Note: the PDK is modified. The flow below ran on ASAP7 with modified .lib files, in which the cells' delays, pin capacitances and power were randomly rescaled. The results are therefore not those of the original ASAP7. The other PDK files (.lef, .gds, wire RC) are unchanged.

==> src/rtl/lif_pkg.sv <==
// Shared types and arithmetic helpers for the leaky integrate-and-fire neuron array.
package lif_pkg;

    // A neuron is REFRACTORY exactly while its refractory counter is non-zero.
    typedef enum logic {
        ACTIVE     = 1'b0,
        REFRACTORY = 1'b1
    } neuron_state_e;

    localparam int CNT_WIDTH = 16;

    // Clamp a signed sum into the unsigned membrane range [0, v_max].
    function automatic int sat_clamp(input int sum, input int v_max);
        if (sum < 0) begin
            return 0;
        end
        if (sum > v_max) begin
            return v_max;
        end
        return sum;
    endfunction

    // Unsigned potential plus a sign-extended weight, saturated to [0, v_max].
    function automatic int sat_add(input int v, input int w, input int v_max);
        return sat_clamp(v + w, v_max);
    endfunction

    // Number of set bits in a vector of up to 32 bits (zero-extend narrower vectors).
    function automatic int popcount(input logic [31:0] vec);
        int n;
        n = 0;
        for (int i = 0; i < 32; i++) begin
            n += int'(vec[i]);
        end
        return n;
    endfunction

endpackage

==> src/rtl/lif_neuron_cell.sv <==
// One leaky integrate-and-fire neuron: membrane potential, refractory counter,
// accumulate / leak / threshold-compare logic and a combinational fire strobe.
module lif_neuron_cell
    import lif_pkg::*;
#(
    parameter int V_WIDTH    = 8,
    parameter int W_WIDTH    = 4,
    parameter int LEAK_SHIFT = 3,
    parameter int REFRAC     = 2
) (
    input  logic                      clk,
    input  logic                      rst_n,
    input  logic                      acc_i,      // weighted spike addressed to this neuron
    input  logic signed [W_WIDTH-1:0] wspike_i,
    input  logic                      tick_i,
    input  logic [15:0]               rec_add_i,  // recurrent contribution, already gated by i_recc
    input  logic [V_WIDTH-1:0]        thres_i,
    output logic [V_WIDTH-1:0]        v_o,
    output logic                      spike_o     // fires on the tick edge that samples it
);

    // Keep a 1-bit counter when refractory is disabled so widths stay legal.
    localparam int R_WIDTH = (REFRAC > 0) ? $clog2(REFRAC + 1) : 1;
    localparam int V_MAX   = (1 << V_WIDTH) - 1;

    logic [V_WIDTH-1:0] v_q, v_d;
    logic [R_WIDTH-1:0] refr_q, refr_d;
    neuron_state_e      state;
    int                 in_w;
    int                 a_sum;
    int                 leaked;

    assign state = (refr_q != '0) ? REFRACTORY : ACTIVE;
    assign v_o   = v_q;

    // Next-state logic: accumulate between ticks, integrate/leak/fire on a tick.
    always_comb begin
        // NOTE: every signal assigned here gets a default first so no latch is inferred.
        v_d     = v_q;
        refr_d  = refr_q;
        spike_o = 1'b0;
        // Input to a refractory neuron is dropped.
        in_w    = (acc_i && state == ACTIVE) ? int'(wspike_i) : 0;
        // Single saturation over potential, same-cycle input and recurrent feedback.
        a_sum   = sat_add(int'(v_q), in_w + (tick_i ? int'(rec_add_i) : 0), V_MAX);
        leaked  = a_sum - (a_sum >>> LEAK_SHIFT);

        if (tick_i) begin
            if (state == REFRACTORY) begin
                refr_d = refr_q - R_WIDTH'(1);
                v_d    = '0;
            end else if (leaked >= int'(thres_i)) begin
                spike_o = 1'b1;
                v_d     = '0;
                refr_d  = R_WIDTH'(REFRAC);
            end else begin
                v_d = V_WIDTH'(leaked);
            end
        end else if (state == ACTIVE && acc_i) begin
            v_d = V_WIDTH'(a_sum);
        end
    end

    // Potential and refractory state registers.
    always_ff @(posedge clk or negedge rst_n) begin
        if (!rst_n) begin
            v_q    <= '0;
            refr_q <= '0;
        end else begin
            // NOTE: sequential state uses non-blocking assignments so all flops update together.
            v_q    <= v_d;
            refr_q <= refr_d;
        end
    end

endmodule

==> src/rtl/lif_neuron_array.sv <==
// Array of N leaky integrate-and-fire neurons sharing one weighted-spike bus,
// one programmable threshold and one timestep strobe, with optional recurrence.
module lif_neuron_array
    import lif_pkg::*;
#(
    parameter int N_NEURONS  = 4,
    parameter int V_WIDTH    = 8,
    parameter int W_WIDTH    = 4,
    parameter int LEAK_SHIFT = 3,
    parameter int REFRAC     = 2,
    parameter int THRES_INIT = 32,
    parameter int REC_WEIGHT = 4
) (
    input  logic                         clk,
    input  logic                         rst_n,
    input  logic                         i_svalid,
    input  logic [$clog2(N_NEURONS)-1:0] i_nid,
    input  logic [W_WIDTH-1:0]           i_wspike,
    input  logic                         i_tick,
    input  logic                         i_recc,
    input  logic                         i_Thres_valid,
    input  logic [V_WIDTH-1:0]           i_Thres,
    output logic [V_WIDTH-1:0]           o_V,
    output logic [N_NEURONS-1:0]         o_spike,
    output logic                         o_spike_valid,
    output logic [CNT_WIDTH-1:0]         o_spike_cnt
);

    logic [V_WIDTH-1:0]   thres_q;
    logic [V_WIDTH-1:0]   v_all [N_NEURONS];
    logic [N_NEURONS-1:0] acc_sel;
    logic [N_NEURONS-1:0] spike_now;
    logic [N_NEURONS-1:0] spike_q;
    logic                 spike_valid_q;
    logic [CNT_WIDTH-1:0] cnt_q;
    logic [CNT_WIDTH:0]   cnt_sum;
    logic [V_WIDTH-1:0]   v_sel;
    logic [V_WIDTH-1:0]   o_v_q;
    logic [15:0]          rec_add;

    // Recurrent drive from the spike vector registered before this edge.
    always_comb begin
        rec_add = i_recc ? 16'(REC_WEIGHT * popcount(32'(spike_q))) : '0;
    end

    // Potential of the addressed neuron; out-of-range ids read as zero.
    always_comb begin
        v_sel = '0;
        if (int'(i_nid) < N_NEURONS) begin
            v_sel = v_all[i_nid];
        end
    end

    // Spike counter increment with headroom bit for saturation.
    always_comb begin
        cnt_sum = {1'b0, cnt_q} + (CNT_WIDTH + 1)'(popcount(32'(spike_now)));
    end

    for (genvar g = 0; g < N_NEURONS; g++) begin : g_cell
        assign acc_sel[g] = i_svalid && (int'(i_nid) == g);

        lif_neuron_cell #(
            .V_WIDTH   (V_WIDTH),
            .W_WIDTH   (W_WIDTH),
            .LEAK_SHIFT(LEAK_SHIFT),
            .REFRAC    (REFRAC)
        ) u_cell (
            .clk      (clk),
            .rst_n    (rst_n),
            .acc_i    (acc_sel[g]),
            .wspike_i (i_wspike),
            .tick_i   (i_tick),
            .rec_add_i(rec_add),
            .thres_i  (thres_q),
            .v_o      (v_all[g]),
            .spike_o  (spike_now[g])
        );
    end

    // Threshold, output spike vector, spike counter and potential readback.
    always_ff @(posedge clk or negedge rst_n) begin
        if (!rst_n) begin
            thres_q       <= V_WIDTH'(THRES_INIT);
            spike_q       <= '0;
            spike_valid_q <= 1'b0;
            cnt_q         <= '0;
            o_v_q         <= '0;
        end else begin
            o_v_q         <= v_sel;
            spike_valid_q <= i_tick;
            if (i_Thres_valid) begin
                thres_q <= i_Thres;
            end
            if (i_tick) begin
                spike_q <= spike_now;
                cnt_q   <= cnt_sum[CNT_WIDTH] ? '1 : cnt_sum[CNT_WIDTH-1:0];
            end
        end
    end

    assign o_V           = o_v_q;
    assign o_spike       = spike_q;
    assign o_spike_valid = spike_valid_q;
    assign o_spike_cnt   = cnt_q;

endmodule

==> config.mk <==
export PLATFORM = asap7
export DESIGN_NAME = lif_neuron_array
export DESIGN_NICKNAME = d
export VERILOG_FILES = /design/src/rtl/lif_pkg.sv /design/src/rtl/lif_neuron_cell.sv /design/src/rtl/lif_neuron_array.sv
export SDC_FILE = /design/constraint.sdc
export NUM_CORES = 1
export LEC_CHECK = 0
export BUFFER_PORTS_ARGS = -buffer_cell BUFx2_ASAP7_75t_R
export CAP_MARGIN = 20
export CORE_MARGIN = 3
export CORE_UTILIZATION = 49
export CORNER = TC
export CTS_CLUSTER_SIZE = 24
export DETAILED_ROUTE_END_ITERATION = 10
export PLACE_DENSITY = 0.68
export SETUP_SLACK_MARGIN = 20.0
export SLEW_MARGIN = 20
export SYNTH_ARGS = -nofsm -noshare
export SYNTH_HDL_FRONTEND = slang
export SYNTH_SLANG_ARGS = --single-unit
export TC_NLDM_LIB_FILES = /design/modified/asap7sc7p5t_AO_RVT_TT_nldm_211120.lib /design/modified/asap7sc7p5t_INVBUF_RVT_TT_nldm_220122.lib /design/modified/asap7sc7p5t_OA_RVT_TT_nldm_211120.lib /design/modified/asap7sc7p5t_SIMPLE_RVT_TT_nldm_211120.lib /design/modified/asap7sc7p5t_SEQ_RVT_TT_nldm_220123.lib
==> constraint.sdc <==
# times in ps, capacitances in fF
create_clock -name clk -period 1320 [get_ports clk]
set_clock_uncertainty 15 [all_clocks]
set_input_delay 132 -clock clk [delete_from_list [all_inputs] [get_ports clk]]
set_output_delay 132 -clock clk [all_outputs]
set_load 0.5 [all_outputs]
==> asap7_excerpts/config.mk <==
# Some lines of asap7/config.mk
# The design's config.mk overrides what is set with ?=.
export DONT_USE_CELLS          = *x1p*_ASAP7* *xp*_ASAP7*
export DONT_USE_CELLS          += SDF* ICG*
export IO_PLACER_H             ?= M4
export IO_PLACER_V             ?= M5
export PLACE_DENSITY ?= 0.60
export MIN_ROUTING_LAYER       ?= M2
export MIN_CLK_ROUTING_LAYER   ?= M4
export MAX_ROUTING_LAYER       ?= M7
==> asap7_excerpts/tech.lef <==
# Some lines of asap7/lef/asap7_tech_1x_201209.lef
LAYER M1
  TYPE ROUTING ;
  DIRECTION VERTICAL ;
  PITCH 0.036 ;
  WIDTH 0.018 ;
END M1
LAYER M2
  TYPE ROUTING ;
  DIRECTION HORIZONTAL ;
  WIDTH 0.018 ;
  PITCH 0.045 0.036 ;
END M2
LAYER M3
  TYPE ROUTING ;
  DIRECTION VERTICAL ;
  PITCH 0.036 ;
  WIDTH 0.018 ;
END M3
LAYER M4
  TYPE ROUTING ;
  DIRECTION HORIZONTAL ;
  PITCH 0.048 ;
  WIDTH 0.024 ;
END M4
LAYER M5
  TYPE ROUTING ;
  DIRECTION VERTICAL ;
  PITCH 0.048 ;
  WIDTH 0.024 ;
END M5
LAYER M6
  TYPE ROUTING ;
  DIRECTION HORIZONTAL ;
  PITCH 0.064 ;
  WIDTH 0.032 ;
END M6
LAYER M7
  TYPE ROUTING ;
  DIRECTION VERTICAL ;
  PITCH 0.064 ;
  WIDTH 0.032 ;
  TYPE ROUTING ;
  DIRECTION VERTICAL ;
END M7
# Some lines of asap7/lef/asap7sc7p5t_28_R_1x_220121a.lef
SITE asap7sc7p5t
  CLASS CORE ;
  SIZE 0.054 BY 0.270 ;
END asap7sc7p5t
==> asap7_excerpts/setRC.tcl <==
# Some lines of asap7/setRC.tcl
# kohm/um and fF/um, for estimates until the routed wires are extracted.
set_layer_rc -layer M2 -resistance 4.62311E-02 -capacitance 1.84542E-01
set_layer_rc -layer M3 -resistance 3.63251E-02 -capacitance 1.53955E-01
set_layer_rc -layer M4 -resistance 2.03083E-02 -capacitance 1.89434E-01
set_layer_rc -layer M5 -resistance 1.93005E-02 -capacitance 1.71593E-01
set_layer_rc -layer M6 -resistance 1.18619E-02 -capacitance 1.76146E-01
set_layer_rc -layer M7 -resistance 1.25311E-02 -capacitance 1.47030E-01
set_wire_rc -signal -resistance 3.23151E-02 -capacitance 1.73323E-01
set_wire_rc -clock -resistance 5.13971E-02 -capacitance 1.44549E-01
==> asap7_excerpts/modified/cells.lib <==
/* modified .lib: these are not the original PDK's values */
/* Excerpt of the modified library that the flow read. Cells: for some kinds of gate, the type with
   the most total area after synthesis (run 1). It also covers part of the worst setup path after
   synthesis (run 1). Delay tables are given for some arcs of that path, cut to the rows and columns
   near its slews and loads. Of an arc's conditions, only those that set its delay on the path are
   kept. Further tables are examples, with their first few index points only. All files have the
   units and conditions of the first. Other cells, attributes and tables are omitted. */
/* /design/modified/asap7sc7p5t_AO_RVT_TT_nldm_211120.lib (modified) */
library (asap7sc7p5t_AO_RVT_TT_nldm_211120) {
  delay_model : table_lookup;
  capacitive_load_unit (1,ff);
  leakage_power_unit : "1pW";
  time_unit : "1ps";
  voltage_unit : "1V";
  nom_voltage : 0.7;
  lu_table_template (delay_template_7x7_x1) {
    variable_1 : input_net_transition;
    variable_2 : total_output_net_capacitance;
  }
  power_lut_template (power_template_7x7_x1) {
    variable_1 : input_transition_time;
    variable_2 : total_output_net_capacitance;
  }
  cell (AO21x1_ASAP7_75t_R) {
    area : 0.08748;
    leakage_power () {
      value : 148.026;
    }
    pin (Y) {
      direction : output;
      function : "(A1 * A2) + (B)";
      max_capacitance : 46.08;
      timing () {
        related_pin : "B";
        timing_sense : positive_unate;
        timing_type : combinational;
        when : "(!A1 * A2)";
        cell_rise (delay_template_7x7_x1) {
          index_1 ("10, 20, 40");
          index_2 ("0.72, 1.44, 2.88");
          values ( \
            "13.4977, 16.1866, 21.2781", \
            "16.0802, 18.7773, 23.8792", \
            "19.6878, 22.4276, 27.5844" \
          );
        }
      }
      internal_power () {
        related_pin : "B";
        when : "(!A1 * !A2)";
        rise_power (power_template_7x7_x1) {
          index_1 ("5, 10");
          index_2 ("0.72, 1.44");
          values ( \
            "0.152619, 0.15874", \
            "0.146337, 0.152113" \
          );
        }
      }
    }
    pin (A1) {
      direction : input;
      capacitance : 0.500422;
      rise_capacitance : 0.500422;
      fall_capacitance : 0.492731;
    }
    pin (A2) {
      direction : input;
      capacitance : 0.513018;
      rise_capacitance : 0.513018;
      fall_capacitance : 0.512649;
    }
    pin (B) {
      direction : input;
      capacitance : 0.513663;
      rise_capacitance : 0.508059;
      fall_capacitance : 0.513663;
    }
  }
}
/* /design/modified/asap7sc7p5t_INVBUF_RVT_TT_nldm_220122.lib (modified) */
library (asap7sc7p5t_INVBUF_RVT_TT_nldm_211120) {
  lu_table_template (delay_template_7x7_x1) {
    variable_1 : input_net_transition;
    variable_2 : total_output_net_capacitance;
  }
  cell (BUFx2_ASAP7_75t_R) {
    area : 0.0729;
    leakage_power () {
      value : 139.155;
    }
    pin (Y) {
      direction : output;
      function : "A";
      max_capacitance : 92.16;
      timing () {
        related_pin : "A";
        timing_sense : positive_unate;
        timing_type : combinational;
        cell_fall (delay_template_7x7_x1) {
          index_1 ("5, 10, 20");
          index_2 ("2.88, 5.76");
          values ( \
            "25.1757, 31.3332", \
            "27.1729, 33.3311", \
            "31.3783, 37.4581" \
          );
        }
      }
    }
    pin (A) {
      direction : input;
      capacitance : 0.507565;
      rise_capacitance : 0.507565;
      fall_capacitance : 0.507518;
    }
  }
  cell (INVx1_ASAP7_75t_R) {
    area : 0.04374;
    leakage_power () {
      value : 41.4386;
    }
    pin (Y) {
      direction : output;
      function : "!A";
      max_capacitance : 46.08;
      timing () {
        related_pin : "A";
        timing_sense : negative_unate;
        timing_type : combinational;
        cell_fall (delay_template_7x7_x1) {
          index_1 ("20, 40, 80");
          index_2 ("0.72, 1.44, 2.88, 5.76");
          values ( \
            "6.56897, 8.6933, 11.9611, 18.0031", \
            "8.62485, 11.5847, 15.9791, 22.7819", \
            "11.2824, 15.4166, 21.5778, 30.6426" \
          );
        }
      }
    }
    pin (A) {
      direction : input;
      capacitance : 0.818305;
      rise_capacitance : 0.818305;
      fall_capacitance : 0.817934;
    }
  }
}
/* /design/modified/asap7sc7p5t_OA_RVT_TT_nldm_211120.lib (modified) */
library (asap7sc7p5t_OA_RVT_TT_nldm_211120) {
  lu_table_template (delay_template_7x7_x1) {
    variable_1 : input_net_transition;
    variable_2 : total_output_net_capacitance;
  }
  cell (OA21x2_ASAP7_75t_R) {
    area : 0.10206;
    leakage_power () {
      value : 222.278;
    }
    pin (Y) {
      direction : output;
      function : "(A1 * B) + (A2 * B)";
      max_capacitance : 92.16;
      timing () {
        related_pin : "A1";
        timing_sense : positive_unate;
        timing_type : combinational;
        cell_rise (delay_template_7x7_x1) {
          index_1 ("5, 10");
          index_2 ("1.44, 2.88");
          values ( \
            "17.8797, 21.0058", \
            "19.1689, 22.2929" \
          );
        }
      }
    }
    pin (A1) {
      direction : input;
      capacitance : 0.626793;
      rise_capacitance : 0.618274;
      fall_capacitance : 0.626793;
    }
    pin (A2) {
      direction : input;
      capacitance : 0.660927;
      rise_capacitance : 0.659834;
      fall_capacitance : 0.660927;
    }
    pin (B) {
      direction : input;
      capacitance : 0.647099;
      rise_capacitance : 0.647099;
      fall_capacitance : 0.638575;
    }
  }
}
/* /design/modified/asap7sc7p5t_SIMPLE_RVT_TT_nldm_211120.lib (modified) */
library (asap7sc7p5t_SIMPLE_RVT_TT_nldm_211120) {
  lu_table_template (delay_template_7x7_x1) {
    variable_1 : input_net_transition;
    variable_2 : total_output_net_capacitance;
  }
  power_lut_template (power_template_7x7_x1) {
    variable_1 : input_transition_time;
    variable_2 : total_output_net_capacitance;
  }
  cell (AND2x2_ASAP7_75t_R) {
    area : 0.08748;
    leakage_power () {
      value : 263.623;
    }
    pin (Y) {
      direction : output;
      function : "(A * B)";
      max_capacitance : 92.16;
    }
    pin (A) {
      direction : input;
      capacitance : 0.507492;
      rise_capacitance : 0.507492;
      fall_capacitance : 0.493608;
    }
    pin (B) {
      direction : input;
      capacitance : 0.552638;
      rise_capacitance : 0.552326;
      fall_capacitance : 0.552638;
    }
  }
  cell (AND4x1_ASAP7_75t_R) {
    area : 0.10206;
    pin (Y) {
      direction : output;
      function : "(A * B * C * D)";
      max_capacitance : 46.08;
      timing () {
        related_pin : "A";
        timing_sense : positive_unate;
        timing_type : combinational;
        cell_rise (delay_template_7x7_x1) {
          index_1 ("40, 80");
          index_2 ("5.76, 11.52, 23.04");
          values ( \
            "52.3701, 72.9919, 113.532", \
            "59.2023, 80.0545, 120.613" \
          );
        }
      }
    }
    pin (A) {
      direction : input;
      capacitance : 0.624351;
      rise_capacitance : 0.623136;
      fall_capacitance : 0.624351;
    }
    pin (B) {
      direction : input;
      capacitance : 0.580147;
      rise_capacitance : 0.580147;
      fall_capacitance : 0.568227;
    }
    pin (C) {
      direction : input;
      capacitance : 0.576769;
      rise_capacitance : 0.576769;
      fall_capacitance : 0.562894;
    }
    pin (D) {
      direction : input;
      capacitance : 0.596168;
      rise_capacitance : 0.596168;
      fall_capacitance : 0.582542;
    }
  }
  cell (FAx1_ASAP7_75t_R) {
    area : 0.20412;
    leakage_power () {
      value : 316.162;
    }
    pin (CON) {
      direction : output;
      function : "(!A * !B) + (!A * !CI) + (!B * !CI)";
      max_capacitance : 46.08;
    }
    pin (SN) {
      direction : output;
      function : "(A * B * !CI) + (A * !B * CI) + (!A * B * CI) + (!A * !B * !CI)";
      max_capacitance : 46.08;
    }
    pin (A) {
      direction : input;
      capacitance : 2.42986;
      rise_capacitance : 2.42498;
      fall_capacitance : 2.42986;
    }
    pin (B) {
      direction : input;
      capacitance : 2.65562;
      rise_capacitance : 2.65449;
      fall_capacitance : 2.65562;
    }
    pin (CI) {
      direction : input;
      capacitance : 1.98763;
      rise_capacitance : 1.98476;
      fall_capacitance : 1.98763;
    }
  }
  cell (MAJx2_ASAP7_75t_R) {
    area : 0.13122;
    pin (Y) {
      direction : output;
      function : "(A * B) + (A * C) + (B * C)";
      max_capacitance : 92.16;
      timing () {
        related_pin : "B";
        timing_sense : positive_unate;
        timing_type : combinational;
        when : "(A * !C)";
        cell_fall (delay_template_7x7_x1) {
          index_1 ("5, 10, 20, 40");
          index_2 ("1.44, 2.88");
          values ( \
            "22.7529, 25.574", \
            "23.7207, 26.5142", \
            "25.9809, 28.7885", \
            "30.9838, 33.7643" \
          );
        }
      }
    }
    pin (A) {
      direction : input;
      capacitance : 0.794832;
      rise_capacitance : 0.794348;
      fall_capacitance : 0.794832;
    }
    pin (B) {
      direction : input;
      capacitance : 1.49985;
      rise_capacitance : 1.48796;
      fall_capacitance : 1.49985;
    }
    pin (C) {
      direction : input;
      capacitance : 1.27548;
      rise_capacitance : 1.27548;
      fall_capacitance : 1.27438;
    }
  }
  cell (NAND2x1_ASAP7_75t_R) {
    area : 0.08748;
    leakage_power () {
      value : 79.3749;
    }
    pin (Y) {
      direction : output;
      function : "(!A) + (!B)";
      max_capacitance : 46.08;
      timing () {
        related_pin : "A";
        timing_sense : negative_unate;
        timing_type : combinational;
        cell_rise (delay_template_7x7_x1) {
          index_1 ("5, 10, 20");
          index_2 ("0.72, 1.44");
          values ( \
            "8.82053, 11.3401", \
            "10.2786, 12.8809", \
            "13.3881, 15.9413" \
          );
        }
      }
    }
    pin (A) {
      direction : input;
      capacitance : 1.0694;
      rise_capacitance : 1.0694;
      fall_capacitance : 1.03029;
    }
    pin (B) {
      direction : input;
      capacitance : 1.06956;
      rise_capacitance : 1.06795;
      fall_capacitance : 1.06956;
    }
  }
  cell (NOR2x1_ASAP7_75t_R) {
    area : 0.08748;
    leakage_power () {
      value : 122.274;
    }
    pin (Y) {
      direction : output;
      function : "(!A * !B)";
      max_capacitance : 46.08;
      timing () {
        related_pin : "A";
        timing_sense : negative_unate;
        timing_type : combinational;
        cell_rise (delay_template_7x7_x1) {
          index_1 ("20, 40");
          index_2 ("0.72, 1.44, 2.88");
          values ( \
            "10.5121, 13.0233, 17.4811", \
            "13.0527, 16.0777, 21.3337" \
          );
        }
      }
    }
    pin (A) {
      direction : input;
      capacitance : 1.16158;
      rise_capacitance : 1.11794;
      fall_capacitance : 1.16158;
    }
    pin (B) {
      direction : input;
      capacitance : 1.17993;
      rise_capacitance : 1.17993;
      fall_capacitance : 1.17706;
    }
  }
  cell (OR3x1_ASAP7_75t_R) {
    area : 0.08748;
    leakage_power () {
      value : 103.726;
    }
    pin (Y) {
      direction : output;
      function : "(A) + (B) + (C)";
      max_capacitance : 46.08;
    }
    pin (A) {
      direction : input;
      capacitance : 0.567849;
      rise_capacitance : 0.567849;
      fall_capacitance : 0.565836;
    }
    pin (B) {
      direction : input;
      capacitance : 0.53094;
      rise_capacitance : 0.520073;
      fall_capacitance : 0.53094;
    }
    pin (C) {
      direction : input;
      capacitance : 0.531214;
      rise_capacitance : 0.519334;
      fall_capacitance : 0.531214;
    }
  }
  cell (OR4x1_ASAP7_75t_R) {
    area : 0.10206;
    pin (Y) {
      direction : output;
      function : "(A) + (B) + (C) + (D)";
      max_capacitance : 46.08;
      timing () {
        related_pin : "D";
        timing_sense : positive_unate;
        timing_type : combinational;
        cell_fall (delay_template_7x7_x1) {
          index_1 ("5, 10, 20");
          index_2 ("2.88, 5.76, 11.52");
          values ( \
            "32.1937, 39.7067, 53.1143", \
            "32.8717, 40.3872, 53.7873", \
            "34.1532, 41.664, 55.0664" \
          );
        }
      }
    }
    pin (A) {
      direction : input;
      capacitance : 0.572328;
      rise_capacitance : 0.572328;
      fall_capacitance : 0.568798;
    }
    pin (B) {
      direction : input;
      capacitance : 0.529781;
      rise_capacitance : 0.519431;
      fall_capacitance : 0.529781;
    }
    pin (C) {
      direction : input;
      capacitance : 0.525866;
      rise_capacitance : 0.515548;
      fall_capacitance : 0.525866;
    }
    pin (D) {
      direction : input;
      capacitance : 0.544543;
      rise_capacitance : 0.5326;
      fall_capacitance : 0.544543;
    }
  }
  cell (TIEHIx1_ASAP7_75t_R) {
    area : 0.04374;
    leakage_power () {
      value : 1.40293;
    }
    pin (H) {
      direction : output;
      function : "1";
    }
  }
  cell (XNOR2x2_ASAP7_75t_R) {
    area : 0.16038;
    leakage_power () {
      value : 324.056;
    }
    pin (Y) {
      direction : output;
      function : "(A * B) + (!A * !B)";
      max_capacitance : 92.16;
      timing () {
        related_pin : "A";
        timing_sense : positive_unate;
        timing_type : combinational;
        when : "B";
        cell_rise (delay_template_7x7_x1) {
          index_1 ("5, 10");
          index_2 ("1.44, 2.88, 5.76");
          values ( \
            "21.0035, 24.5481, 30.6354", \
            "22.1109, 25.655, 31.7435" \
          );
        }
      }
      internal_power () {
        related_pin : "B";
        when : "!A";
        rise_power (power_template_7x7_x1) {
          index_1 ("5, 10, 20");
          index_2 ("1.44, 2.88, 5.76");
          values ( \
            "0.455413, 0.462702, 0.469865", \
            "0.451731, 0.458718, 0.465618", \
            "0.446309, 0.453296, 0.460589" \
          );
        }
      }
    }
    pin (A) {
      direction : input;
      capacitance : 0.855936;
      rise_capacitance : 0.852186;
      fall_capacitance : 0.855936;
    }
    pin (B) {
      direction : input;
      capacitance : 0.827506;
      rise_capacitance : 0.827506;
      fall_capacitance : 0.735478;
    }
  }
}
/* /design/modified/asap7sc7p5t_SEQ_RVT_TT_nldm_220123.lib (modified) */
library (asap7sc7p5t_SEQ_RVT_TT_nldm_220123) {
  lu_table_template (delay_template_7x7) {
    variable_1 : input_net_transition;
    variable_2 : total_output_net_capacitance;
  }
  power_lut_template (passive_power_template_7x1) {
    variable_1 : input_transition_time;
  }
  cell (DFFASRHQNx1_ASAP7_75t_R) {
    area : 0.37908;
    leakage_power () {
      value : 331.838;
    }
    pin (QN) {
      direction : output;
      function : "IQN";
      max_capacitance : 46.08;
      timing () {
        related_pin : "CLK";
        timing_sense : non_unate;
        timing_type : rising_edge;
        cell_rise (delay_template_7x7) {
          index_1 ("5, 10, 20");
          index_2 ("0.72, 1.44, 2.88");
          values ( \
            "48.2088, 53.0842, 61.1015", \
            "49.8301, 54.7039, 62.7266", \
            "52.9841, 57.8742, 65.8883" \
          );
        }
      }
    }
    pin (CLK) {
      direction : input;
      capacitance : 0.587882;
      rise_capacitance : 0.587882;
      fall_capacitance : 0.585592;
      internal_power () {
        when : "(!D * !RESETN * !SETN * !QN)";
        rise_power (passive_power_template_7x1) {
          index_1 ("5, 10");
          values ( \
            "0.38984, 0.385598" \
          );
        }
      }
    }
    pin (D) {
      direction : input;
      capacitance : 0.713332;
      rise_capacitance : 0.713332;
      fall_capacitance : 0.709619;
    }
    pin (RESETN) {
      direction : input;
      capacitance : 0.939533;
      rise_capacitance : 0.939533;
      fall_capacitance : 0.936401;
    }
    pin (SETN) {
      direction : input;
      capacitance : 1.3709;
      rise_capacitance : 1.36809;
      fall_capacitance : 1.3709;
    }
    ff (IQN,IQNN) {
      clear : "!SETN";
      clocked_on : "CLK";
      next_state : "!D";
      preset : "!RESETN";
    }
  }
}
Results with the modified .lib:
The excerpt's cells in the synthesized netlist (run 1).
Instances and area: DFFASRHQNx1 (count 77, total area 29.189 sq um); AO21x1 (count 94, total area 8.223 sq um); XNOR2x2 (count 44, total area 7.057 sq um); FAx1 (count 27, total area 5.511 sq um); AND2x2 (count 57, total area 4.986 sq um); INVx1 (count 110, total area 4.811 sq um); OA21x2 (count 46, total area 4.695 sq um); OR3x1 (count 50, total area 4.374 sq um); NAND2x1 (count 47, total area 4.112 sq um); NOR2x1 (count 43, total area 3.762 sq um); BUFx2 (count 51, total area 3.718 sq um); MAJx2 (count 27, total area 3.543 sq um); AND4x1 (count 18, total area 1.837 sq um); OR4x1 (count 13, total area 1.327 sq um); TIEHIx1 (count 1, total area 0.044 sq um); other types (37) (count 307, total area 38.899 sq um); all cells (count 1012, total area 126.088 sq um).

Worst setup path after synthesis (run 1), arc by arc. No wires, ideal clock.

Path type: input port to flip-flop. Arrival at the input port: 132.0 ps.

Arc by arc: BUFx2 (timing arc A to Y, edges rise to rise, input slew 0.0 ps, fanout 10, output load 6.58 fF, arc delay 30.8 ps); BUFx2 (timing arc A to Y, edges rise to rise, input slew 38.0 ps, fanout 10, output load 5.86 fF, arc delay 43.0 ps); BUFx2 (timing arc A to Y, edges rise to rise, input slew 34.8 ps, fanout 10, output load 9.04 fF, arc delay 49.4 ps); AND4x1 (timing arc A to Y, edges rise to rise, input slew 50.7 ps, fanout 4, output load 10.62 fF, arc delay 71.6 ps); FAx1 (timing arc B to SN, edges rise to fall, input slew 87.6 ps, fanout 1, output load 2.66 fF, arc delay 78.4 ps); FAx1 (timing arc B to CON, edges fall to rise, input slew 51.4 ps, fanout 1, output load 0.82 fF, arc delay 27.6 ps); INVx1 (timing arc A to Y, edges rise to fall, input slew 34.3 ps, fanout 2, output load 3.26 fF, arc delay 15.7 ps); FAx1 (timing arc CI to CON, edges fall to rise, input slew 18.6 ps, fanout 2, output load 1.65 fF, arc delay 23.9 ps); INVx1 (timing arc A to Y, edges rise to fall, input slew 46.9 ps, fanout 1, output load 1.27 fF, arc delay 11.5 ps); MAJx2 (timing arc C to Y, edges fall to fall, input slew 12.7 ps, fanout 6, output load 3.12 fF, arc delay 26.5 ps); AO22x1 (timing arc A2 to Y, edges fall to fall, input slew 15.0 ps, fanout 5, output load 3.96 fF, arc delay 34.6 ps); AO21x1 (timing arc A1 to Y, edges fall to fall, input slew 27.9 ps, fanout 1, output load 0.60 fF, arc delay 22.7 ps); [13 not listed]; FAx1 (timing arc CI to CON, edges fall to rise, input slew 17.7 ps, fanout 2, output load 3.93 fF, arc delay 37.9 ps); FAx1 (timing arc CON to SN, edges rise to fall, input slew 68.3 ps, fanout 1, output load 1.99 fF, arc delay 25.3 ps); FAx1 (timing arc CI to CON, edges fall to rise, input slew 38.0 ps, fanout 1, output load 0.82 fF, arc delay 23.4 ps); INVx1 (timing arc A to Y, edges rise to fall, input slew 32.7 ps, fanout 2, output load 3.49 fF, arc delay 15.9 ps); MAJx2 (timing arc B to Y, edges fall to fall, input slew 19.3 ps, fanout 1, output load 0.53 fF, arc delay 24.0 ps); OR3x1 (timing arc C to Y, edges fall to fall, input slew 7.9 ps, fanout 3, output load 2.11 fF, arc delay 23.8 ps); OR4x1 (timing arc D to Y, edges fall to fall, input slew 14.6 ps, fanout 5, output load 3.88 fF, arc delay 36.1 ps); OR3x1 (timing arc C to Y, edges fall to fall, input slew 24.0 ps, fanout 1, output load 0.51 fF, arc delay 21.0 ps); BUFx2 (timing arc A to Y, edges fall to fall, input slew 7.6 ps, fanout 6, output load 5.47 fF, arc delay 31.8 ps); NOR2x1 (timing arc A to Y, edges fall to rise, input slew 26.6 ps, fanout 3, output load 1.52 fF, arc delay 14.3 ps); BUFx2 (timing arc A to Y, edges rise to rise, input slew 17.0 ps, fanout 10, output load 4.81 fF, arc delay 33.5 ps); AO21x1 (timing arc B to Y, edges rise to rise, input slew 29.2 ps, fanout 1, output load 0.71 fF, arc delay 17.7 ps).

Data arrival time: 1187.7 ps. Required time: 1287.2 ps. Slack: 99.4 ps.

Results with the modified .lib:
==> run metrics, run 1 <==
CTS resizes=0; synth warn=1; CTS Hold Buffers Added=0; drt pass-1 iters=4; CTS tree=built; status=finished, final reports clean; initial core utilization=50.4%; RePlAce Congestion=0.576; H-tree Lvls=3; r2r worst-path depth=31; Reg power frac=19.0%; Area contributors post-synth=DFFASRHQNx1 (23%), AO21x1 (6.5%), XNOR2x2 (5.6%); antenna diode count=0; Fin Setup TNS=0 ps; kind of critical path=reg2reg; total number of vias=9,722; P_sw=0.359 mW; Top Ports=49; initial DRC count=285; WL final=2990 µm; worst path required time=1373 ps; post-route ant nets=0; DRC violations left=0; FF+latch count, synth=77; first-pass GRT wire length=4530 µm; final worst-path cycle share=89.7%; Worst path max stage delay=109 ps; Net Sw Frac=41.0%; clk slew on worst S/H paths=36 ps; endpoints failing hold=0; Seq/Total Area, Yosys=23.1%; Max IR drop VDD=0.00251 V; most frequent cells in the layout=INVx1 (110), AO21x1 (94), DFFASRHQNx1 (77), TIEHIx1 (77), AND2x2 (57); Most used DFF post-synth=DFFASRHQNx1; M3 global-route usage=14.1%; Leakage=124 nW; CTS Root Cell=BUFx4; global route overflow=0; fillers=1,360; Crit path arrival time=1236 ps; Crit-path slowest cell=FAx1; clock sink count=77; Die X-Extent=22.0 µm; total power=0.876 mW; largest net degree at the start of global routing=52; Internal=0.516 mW; Setup Fix Bufs, Post-CTS=0; DR WL/cell=2.47 µm; total CTS buffers=9; fmax=845 MHz; CTS Buffer Depth=2; Die Ht=22.0 µm; Via density=8.05; GR Util M2=17.0%; Area after DPL=131 µm²; syn avg cell area=0.125 µm²; MaxCap Viol Count=0; RSZ-0062 raised after global routing=no; Cell Pwr Density=6560 nW/µm²; CP Max Fanout=12; Final Core Density=53.3%; min cycle time layout=1184 ps; Combinational Power Share=74.9%; share of cells above drive strength 1=33.0%; Core Box Area=250 µm²; Slew Viols, Final=0; area leader, netlist=DFFASRHQNx1; Worst Hold Path Cells=1; crit path launch type=flop; area grow syn2layout=5.83%; IO Port Bufs=48; Post-Synthesis Cells=1,012; latest clock arrival within the worst-skew pair=83 ps; pre-CTS setup slack=122 ps; M4 usage=2.57%; Final nets=1,134; floorplan row count=58; top-area cell type share of the netlist area=23.1%; Async SR Flop Fraction=100%; Relative slew margins=26.2%; Tightest Pin Transition=236 ps; post-DP HPWL=2320 µm; grt peak-use layer=M2; Hold/Removal Path Class=reg2reg; Crit. End Element=flop; setup ws final=136 ps; total die area=486 µm²; commonest non-fill, non-tap cell in the layout=INVx1; Overall Global Routing Usage=7.21%; Setup violations, final=0; vias in the first global route=8,408; final instance area=133 µm²; count of cell types in the netlist=52; clock network fraction of design power=6.1%; post-synthesis cell area=126 µm²
==> synth_stat cells, types with 2 or more instances <==
| library cell | n |
|---|---|
| AO22x1 | 8 |
| AND3x1 | 37 |
| AO211x2 | 4 |
| AOI22x1 | 6 |
| AO32x1 | 16 |
| NOR2x1 | 43 |
| FAx1 | 27 |
| AND5x1 | 5 |
| NOR3x1 | 3 |
| OR5x1 | 4 |
| OA21x2 | 46 |
| AOI211x1 | 10 |
| AND4x1 | 18 |
| BUFx2 | 51 |
| DFFASRHQNx1 | 77 |
| AO31x2 | 6 |
| OAI21x1 | 26 |
| OA211x2 | 32 |
| AOI21x1 | 26 |
| MAJx2 | 27 |
| AO222x2 | 5 |
| OR2x2 | 37 |
| AO21x1 | 94 |
| OR4x1 | 13 |
| XOR2x2 | 17 |
| OAI22x1 | 8 |
| AND2x4 | 2 |
| OA31x2 | 2 |
| XNOR2x1 | 3 |
| BUFx3 | 7 |
| NAND2x1 | 47 |
| AND2x2 | 57 |
| AO21x2 | 2 |
| NAND3x1 | 12 |
| OR3x1 | 50 |
| INVx1 | 110 |
| XNOR2x2 | 44 |
| AO221x1 | 12 |
| BUFx6f | 5 |
==> per-stage QoR <==
step           hold WS, ps  cells
4_1_cts               38.4   1208
3_5_place_dp          40.0   1192
5_1_grt               40.1   1208
6_report              38.3   1208
3_3_place_gp          40.4   1192
2_1_floorplan         38.0   1088
==> power by group through the flow <==
stage / combinational (mW) / sequential (mW) / clock (mW)
floorplan: 0.615 / 0.154 / 0
global placement: 0.651 / 0.169 / 0
detailed placement: 0.652 / 0.169 / 0
CTS: 0.654 / 0.166 / 0.0543
global route: 0.680 / 0.168 / 0.0561
finish: 0.656 / 0.167 / 0.0536
==> final cells by class <==
cell class	instances	area (µm²)	area share, %
multi-input cells	759	86.8	65.1
flip-flops and latches	77	29.2	21.9
inverters	111	4.87	3.65
repair buffers	52	3.86	2.90
well taps	116	3.38	2.53
tie cells	77	3.37	2.52
clock buffers	10	1.12	0.841
clock inverters	6	0.831	0.623
==> worst max-delay path: cells and delay by family (launching register included) <==
kind,cells,cell delay (ps)
adders and majority gates,12,524
xor gates and xnor gates,1,25
DFF,1,78
buffers and inverters,2,30
and+or+nand+nor,8,262
AOI/OAI and AO/OA,8,225
==> path summary, 6_finish.rpt <==
| check | slack [ps] | startpoint | to |
|---|---|---|---|
| hold / removal | 38 | o_spike[2]$_DFFE_PN0P_ | o_spike[2]$_DFFE_PN0P_ |
| setup / recovery | 136 | o_spike[3]$_DFFE_PN0P_ | o_spike_cnt[3]$_DFFE_PN0P_ |
| min in group asynchronous | 68 | rst_n | g_cell[0].u_cell.v_o[7]$_DFFE_PN0P_ |
| max in group asynchronous | 1033 | rst_n | thres_q[5]$_DFFE_PN1P_ |
| hold reg to reg | 38 | o_spike[2]$_DFFE_PN0P_ | o_spike[2]$_DFFE_PN0P_ |
| setup reg to reg | 136 | o_spike[3]$_DFFE_PN0P_ | o_spike_cnt[3]$_DFFE_PN0P_ |
==> layer usage <==
layer	routed length, µm	vias to the layer above
M7	0	-
M6	0	0
M5	76	0
M4	359	60
M3	1440	634
M2	1110	5461
M1	-	3567
==> state kept, by name, summed over array words and instances, names as in the netlist <==
signal                cells
thres_q                   8
o_V                       8
g_cell.u_cell.v_o        32
o_spike                   4
g_cell.u_cell.refr_q      8
o_spike_valid             1
o_spike_cnt              16
==> logic make-up after synthesis <==
family | count (synthesis) | share of synthesized area, %
and+or+nand+nor | 334 | 25.2
AOI/OAI and AO/OA | 307 | 28.3
buffers and inverters | 175 | 7.97
DFF | 77 | 23.1
xor gates and xnor gates | 64 | 8.18
adders and majority gates | 54 | 7.18
other | 1 | 0.0347
(Power assumes the default switching activity.)
==> inputs of run 2 (changes only) <==
--- a/config.mk
+++ b/config.mk
@@ -7,11 +7,11 @@
 export LEC_CHECK = 0
 export BUFFER_PORTS_ARGS = -buffer_cell BUFx2_ASAP7_75t_R
 export CAP_MARGIN = 20
-export CORE_MARGIN = 3
 export CORE_UTILIZATION = 49
 export CORNER = TC
 export CTS_CLUSTER_SIZE = 24
 export DETAILED_ROUTE_END_ITERATION = 10
+export GPL_TIMING_DRIVEN = 0
 export PLACE_DENSITY = 0.68
 export SETUP_SLACK_MARGIN = 20.0
 export SLEW_MARGIN = 20
Results with the modified .lib:
==> run metrics, run 2 (same netlist as run 1, synthesis figures left out) <==
clk slew on worst S/H paths=41 ps (was 36 ps); total power=0.890 mW (was 0.876 mW); DRC violations left=0 (unchanged); Slew Viols, Final=0 (unchanged); CTS Buffer Depth=2 (unchanged); clock sink count=77 (unchanged); min cycle time layout=1260 ps (was 1184 ps); Crit. End Element=flop (unchanged); Max IR drop VDD=0.00223 V (was 0.00251 V); post-route ant nets=0 (unchanged); vias in the first global route=8,830 (was 8,408); IO Port Bufs=44 (was 48); Relative slew margins=56.1% (was 26.2%); Via density=7.93 (was 8.05); post-DP HPWL=2330 µm (was 2320 µm); initial core utilization=49.5% (was 50.4%); r2r setup slk=113 ps (was 136 ps); Cell Pwr Density=6400 nW/µm² (was 6560 nW/µm²); global route overflow=0 (unchanged); first-pass GRT wire length=4650 µm (was 4530 µm); area grow syn2layout=10.3% (was 5.83%); H-tree Lvls=3 (unchanged); HP Start=o_spike_cnt[15]$_DFFE_PN0P_ (was o_spike[2]$_DFFE_PN0P_); total CTS buffers=9 (unchanged); CTS tree=built (unchanged); Die X-Extent=18.0 µm (was 22.0 µm); Overall Global Routing Usage=11.1% (was 7.21%); RePlAce Congestion=0.606 (was 0.576); Crit path arrival time=1312 ps (was 1236 ps); Die Ht=18.0 µm (was 22.0 µm); antenna diode count=0 (unchanged); floorplan row count=59 (was 58); setup ws final=59.8 ps (was 136 ps); CP Max Fanout=10 (was 12); status=finished, final reports clean (unchanged); MaxCap Viol Count=0 (unchanged); CTS Root Cell=BUFx4 (unchanged); crit path launch type=input port (was flop); Worst path max stage delay=75 ps (was 109 ps); Top Ports=49 (unchanged); drt pass-1 iters=4 (unchanged); RSZ-0062 raised after global routing=no (unchanged); DR WL/cell=2.35 µm (was 2.47 µm); Tightest Pin Transition=141 ps (was 236 ps); Setup violations, final=0 (unchanged); WL final=2990 µm (about the same); share of cells above drive strength 1=36.5% (was 33.0%); r2r startpoint=o_spike[3]$_DFFE_PN0P_ (unchanged); worst path required time=1371 ps (was 1373 ps); Critical Path Start=i_tick (was o_spike[3]$_DFFE_PN0P_); latest clock arrival within the worst-skew pair=84 ps (was 83 ps); kind of critical path=in2reg (was reg2reg); CTS Hold Buffers Added=0 (unchanged); fmax=794 MHz (was 845 MHz); endpoints failing hold=0 (unchanged); pre-CTS setup slack=-75.9 ps (was 122 ps); Crit-path slowest cell=FAx1 (unchanged); Leakage=132 nW (was 124 nW); most frequent cells in the layout=INVx1 (110), AO21x1 (94), BUFx2 (92) (was INVx1 (110), AO21x1 (94), DFFASRHQNx1 (77), TIEHIx1 (77), AND2x2 (57)); largest net degree at the start of global routing=28 (was 52); commonest non-fill, non-tap cell in the layout=INVx1 (unchanged); Final nets=1,193 (was 1,134); Hold/Removal Path Class=reg2reg (unchanged); max reg flops=32 (unchanged); final worst-path cycle share=95.5% (was 89.7%); total die area=325 µm² (was 486 µm²); initial DRC count=292 (was 285); total number of vias=10,100 (was 9,722); Core Box Area=255 µm² (was 250 µm²)
## run 2: changes by cell type in the layout (fill, tap and decap cells not counted), moves of 2 or more
cell          before  now
BUFx16f            0    2
BUFx2             47   92
BUFx6f             0    5
CKINVDCx5p33       0    2
BUFx3              5   10
INVx5              2    0
## run 2: report_power, final
part	internal, mW	leakage (nW)	switching (mW)	total [mW]
logic	0.378	115	0.306	0.683
clock network	0.0163	1.85	0.0362	0.0524
registers	0.132	14.7	0.0216	0.154
total	0.526	132	0.363	0.890
## run 2: final timing paths
check | to | cells past startpoint
max | o_spike_cnt[6]$_DFFE_PN0P_ | 37
min | o_spike_cnt[15]$_DFFE_PN0P_ | 1
max reg2reg | o_spike_cnt[6]$_DFFE_PN0P_ | 35
min reg2reg | o_spike_cnt[15]$_DFFE_PN0P_ | 1
max in group asynchronous | thres_q[5]$_DFFE_PN1P_ | 2
min in group asynchronous | g_cell[0].u_cell.v_o[6]$_DFFE_PN0P_ | 1
## run 2: routing by layer
layer	global-route usage, %	routed length [µm]
M4	2.24	330
M2	27.7	1140
M6	0	0
M3	22.7	1480
M7	0	0
M5	1.41	40
## run 2: timing repair
action / CTS / global route
gates resized for setup: 1 / 2
setup buffers: 0 / 1
pin swaps: 1 / 2
endpoints found under the setup margin: 10 / 10
## run 2: area by class of cell
type	instances	area, µm²
Multi-Input combinational cell	759	86.8
Buffer	64	5.21
Inverter	111	4.87
Sequential cell	77	29.2
Tap cell	118	3.44
Clock buffer	9	0.919
Timing Repair Buffer	47	3.97
Fill cell	1385	116
Tie cell	77	3.37
Clock inverter	7	1.33
## run 2: through the flow
| step | instance area [µm²] | utilization (%) | hold WS (ps) | instances | setup TNS [ps] |
|---|---|---|---|---|---|
| global placement | 136 | 53.4 | 39.9 | 1250 | -821 |
| floorplan | 129 | - | 38.0 | 1088 | 0 |
| finish | 139 | 54.6 | 39.2 | 1269 | 0 |
| detailed placement | 137 | 53.7 | 41.7 | 1252 | -893 |
| CTS | 139 | 54.6 | 39.0 | 1268 | 0 |
| global route | 139 | 54.6 | 36.0 | 1269 | 0 |
## run 2: worst max-delay path: cells and delay by family
family	cells	cell delay, ps
AOI/OAI and AO/OA	8	201
buffers and inverters	10	323
adders and majority gates	12	433
and+or+nand+nor	7	203
==> inputs of run 3 (changes only) <==
--- a/config.mk
+++ b/config.mk
@@ -7,12 +7,12 @@
 export LEC_CHECK = 0
 export BUFFER_PORTS_ARGS = -buffer_cell BUFx2_ASAP7_75t_R
 export CAP_MARGIN = 20
-export CORE_UTILIZATION = 49
+export CORE_ASPECT_RATIO = 1.25
+export CORE_UTILIZATION = 30
 export CORNER = TC
 export CTS_CLUSTER_SIZE = 24
 export DETAILED_ROUTE_END_ITERATION = 10
 export GPL_TIMING_DRIVEN = 0
-export PLACE_DENSITY = 0.68
 export SETUP_SLACK_MARGIN = 20.0
 export SLEW_MARGIN = 20
 export SYNTH_ARGS = -nofsm -noshare
Results with the modified .lib:
==> run metrics, run 3 (same netlist as run 1, synthesis figures left out) <==
RePlAce Congestion=0.591 (was 0.606); Die X-Extent=20.3 µm (was 18.0 µm); drt pass-1 iters=4 (unchanged); fmax=790 MHz (was 794 MHz); initial DRC count=318 (was 292); DR WL/cell=2.49 µm (was 2.35 µm); Min-Delay Endpoint=o_spike_cnt[15]$_DFFE_PN0P_ (unchanged); vias in the first global route=9,010 (was 8,830); Top Layer Used=M5 (unchanged); RR Endpoint=o_spike_cnt[6]$_DFFE_PN0P_ (unchanged); Critical Path Start=i_tick (unchanged); total power=0.911 mW (was 0.890 mW); endpoints failing hold=0 (unchanged); Max IR drop VDD=0.00137 V (was 0.00223 V); initial core utilization=30.4% (was 49.5%); Worst path max stage delay=72 ps (was 75 ps); WL final=3290 µm (was 2990 µm); min cycle time layout=1266 ps (was 1260 ps); DRC violations left=0 (unchanged); Final Core Density=34.0% (was 54.6%); CTS Root Cell=BUFx8 (was BUFx4); most frequent cells in the layout=INVx1 (110), AO21x1 (94), BUFx2 (91) (was INVx1 (110), AO21x1 (94), BUFx2 (92)); Crit. End Element=flop (unchanged); total die area=507 µm² (was 325 µm²); clock network fraction of design power=7.4% (was 5.9%); Worst Hold Path Cells=1 (unchanged); floorplan row count=84 (was 59); area grow syn2layout=11.8% (was 10.3%); largest net degree at the start of global routing=34 (was 28); Core Box Area=415 µm² (was 255 µm²); Tightest Pin Transition=142 ps (was 141 ps); clock sink count=77 (unchanged); Setup violations, final=0 (unchanged); commonest non-fill, non-tap cell in the layout=INVx1 (unchanged); Net Sw Frac=40.2% (was 40.8%); Top Ports=49 (unchanged); pre-CTS setup slack=-74.5 ps (was -75.9 ps); CP top delay family=adder cells (unchanged); Hold/Removal Path Class=reg2reg (unchanged); total number of vias=10,100 (about the same); Combinational Power Share=75.7% (was 76.8%); M4 routed wirelength=318 µm (was 330 µm); Critical path buffers and inverters=10 (unchanged); r2r setup slk=117 ps (was 113 ps); Cell Pwr Density=6460 nW/µm² (was 6400 nW/µm²); r2r startpoint=o_spike[3]$_DFFE_PN0P_ (unchanged); clk slew on worst S/H paths=22 ps (was 41 ps); total CTS buffers=9 (unchanged); post-route ant nets=0 (unchanged); Slew Viols, Final=0 (unchanged); setup ws final=53.8 ps (was 59.8 ps); CTS Buffer Depth=2 (unchanged); first-pass GRT wire length=5020 µm (was 4650 µm); max reg flops=32 (unchanged); IO Port Bufs=44 (unchanged); kind of critical path=in2reg (unchanged); Crit path arrival time=1301 ps (was 1312 ps); post-DP HPWL=2580 µm (was 2330 µm); Die Ht=24.9 µm (was 18.0 µm); CTS Hold Buffers Added=0 (unchanged); Final nets=1,194 (was 1,193); Relative slew margins=55.7% (was 56.1%); P_sw=0.366 mW (was 0.363 mW); RSZ-0062 raised after global routing=no (unchanged); final worst-path cycle share=95.9% (was 95.5%); MaxCap Viol Count=0 (unchanged); latest clock arrival within the worst-skew pair=71 ps (was 84 ps); Crit-path slowest cell=FAx1 (unchanged); Internal=0.544 mW (was 0.526 mW); Via density=7.67 (was 7.93); r2r worst-path depth=35 (unchanged); HP Start=o_spike_cnt[15]$_DFFE_PN0P_ (unchanged); Reg power frac=17.0% (was 17.3%); worst path required time=1355 ps (was 1371 ps); CP Max Fanout=10 (unchanged); crit path launch type=input port (unchanged); antenna diode count=0 (unchanged); share of cells above drive strength 1=36.5% (about the same); Leakage=134 nW (was 132 nW); Routed M2 length=1230 µm (was 1140 µm); Fin Setup TNS=0 ps (unchanged); global route overflow=0 (unchanged); DR WL M3=1690 µm (was 1480 µm); CTS tree=built (unchanged); Overall Global Routing Usage=7.94% (was 11.1%); H-tree Lvls=3 (unchanged); status=finished, final reports clean (unchanged)
run 3: changes by cell type in the layout (fill, tap and decap cells not counted), sizes merged:
cell     previous run  this run
BUF               120       123
CKINVDC             3         0
INV               115       116
run 3: worst reg2reg max path, delay by kind of cell (launching register included):
kind | cells | stage delay [ps]
AO/OA/AOI/OAI | 8 | 206
flip-flops | 1 | 80
XOR/XNOR | 1 | 35
buffers and inverters | 6 | 165
adder cells (fa/ha/maj) | 12 | 465
AND/OR/NAND/NOR | 8 | 219
run 3: cell type report:
| class | count | area, µm² |
|---|---|---|
| Timing Repair Buffer | 48 | 4.17 |
| Sequential cell | 77 | 29.2 |
| Fill cell | 2055 | 274 |
| Clock inverter | 5 | 0.496 |
| Clock buffer | 11 | 1.98 |
| Inverter | 111 | 4.87 |
| Buffer | 64 | 5.22 |
| Multi-Input combinational cell | 759 | 86.8 |
| Tie cell | 77 | 3.37 |
| Tap cell | 168 | 4.90 |
run 3: per-stage QoR:
stage,hold WS [ps],cell area [µm²],instances
floorplan,38.0,129,1088
global placement,41.6,138,1300
detailed placement,41.0,138,1302
CTS,40.4,141,1319
global route,42.4,141,1320
finish,40.0,141,1320
run 3: power groups by stage:
stage               combinational [mW]  clock (mW)  sequential, mW
global placement                 0.678           0           0.157
floorplan                        0.615           0           0.154
finish                           0.690      0.0670           0.155
CTS                              0.685      0.0674           0.155
detailed placement               0.682           0           0.157
global route                     0.715      0.0700           0.156
run 3: how the worst max path moves through the flow:
| stage | to | slack, ps | cells after the start |
|---|---|---|---|
| 4_1_cts | o_spike_cnt[6]$_DFFE_PN0P_ | 25 | 37 |
| 3_5_place_dp | o_spike_cnt[6]$_DFFE_PN0P_ | -74 | 37 |
| 6_report | o_spike_cnt[6]$_DFFE_PN0P_ | 54 | 37 |
| 5_1_grt | o_spike_cnt[6]$_DFFE_PN0P_ | 20 | 37 |
| 3_3_place_gp | o_spike_cnt[6]$_DFFE_PN0P_ | -71 | 37 |
| 2_1_floorplan | o_spike_cnt[6]$_DFFE_PN0P_ | 99 | 36 |
run 3: repair_timing:
action / CTS / global route
setup buffers: 1 / 1
pin swaps: 2 / 3
endpoints found under the setup margin: 10 / 10
resized for setup: 1 / 3
run 3: metal layers:
metal | up-vias | GRT usage (%)
M1 | 3685 | -
M2 | 5796 | 18.3
M3 | 603 | 16.8
M4 | 38 | 1.79
M5 | 0 | 1.46
M6 | 0 | 0
M7 | - | 0
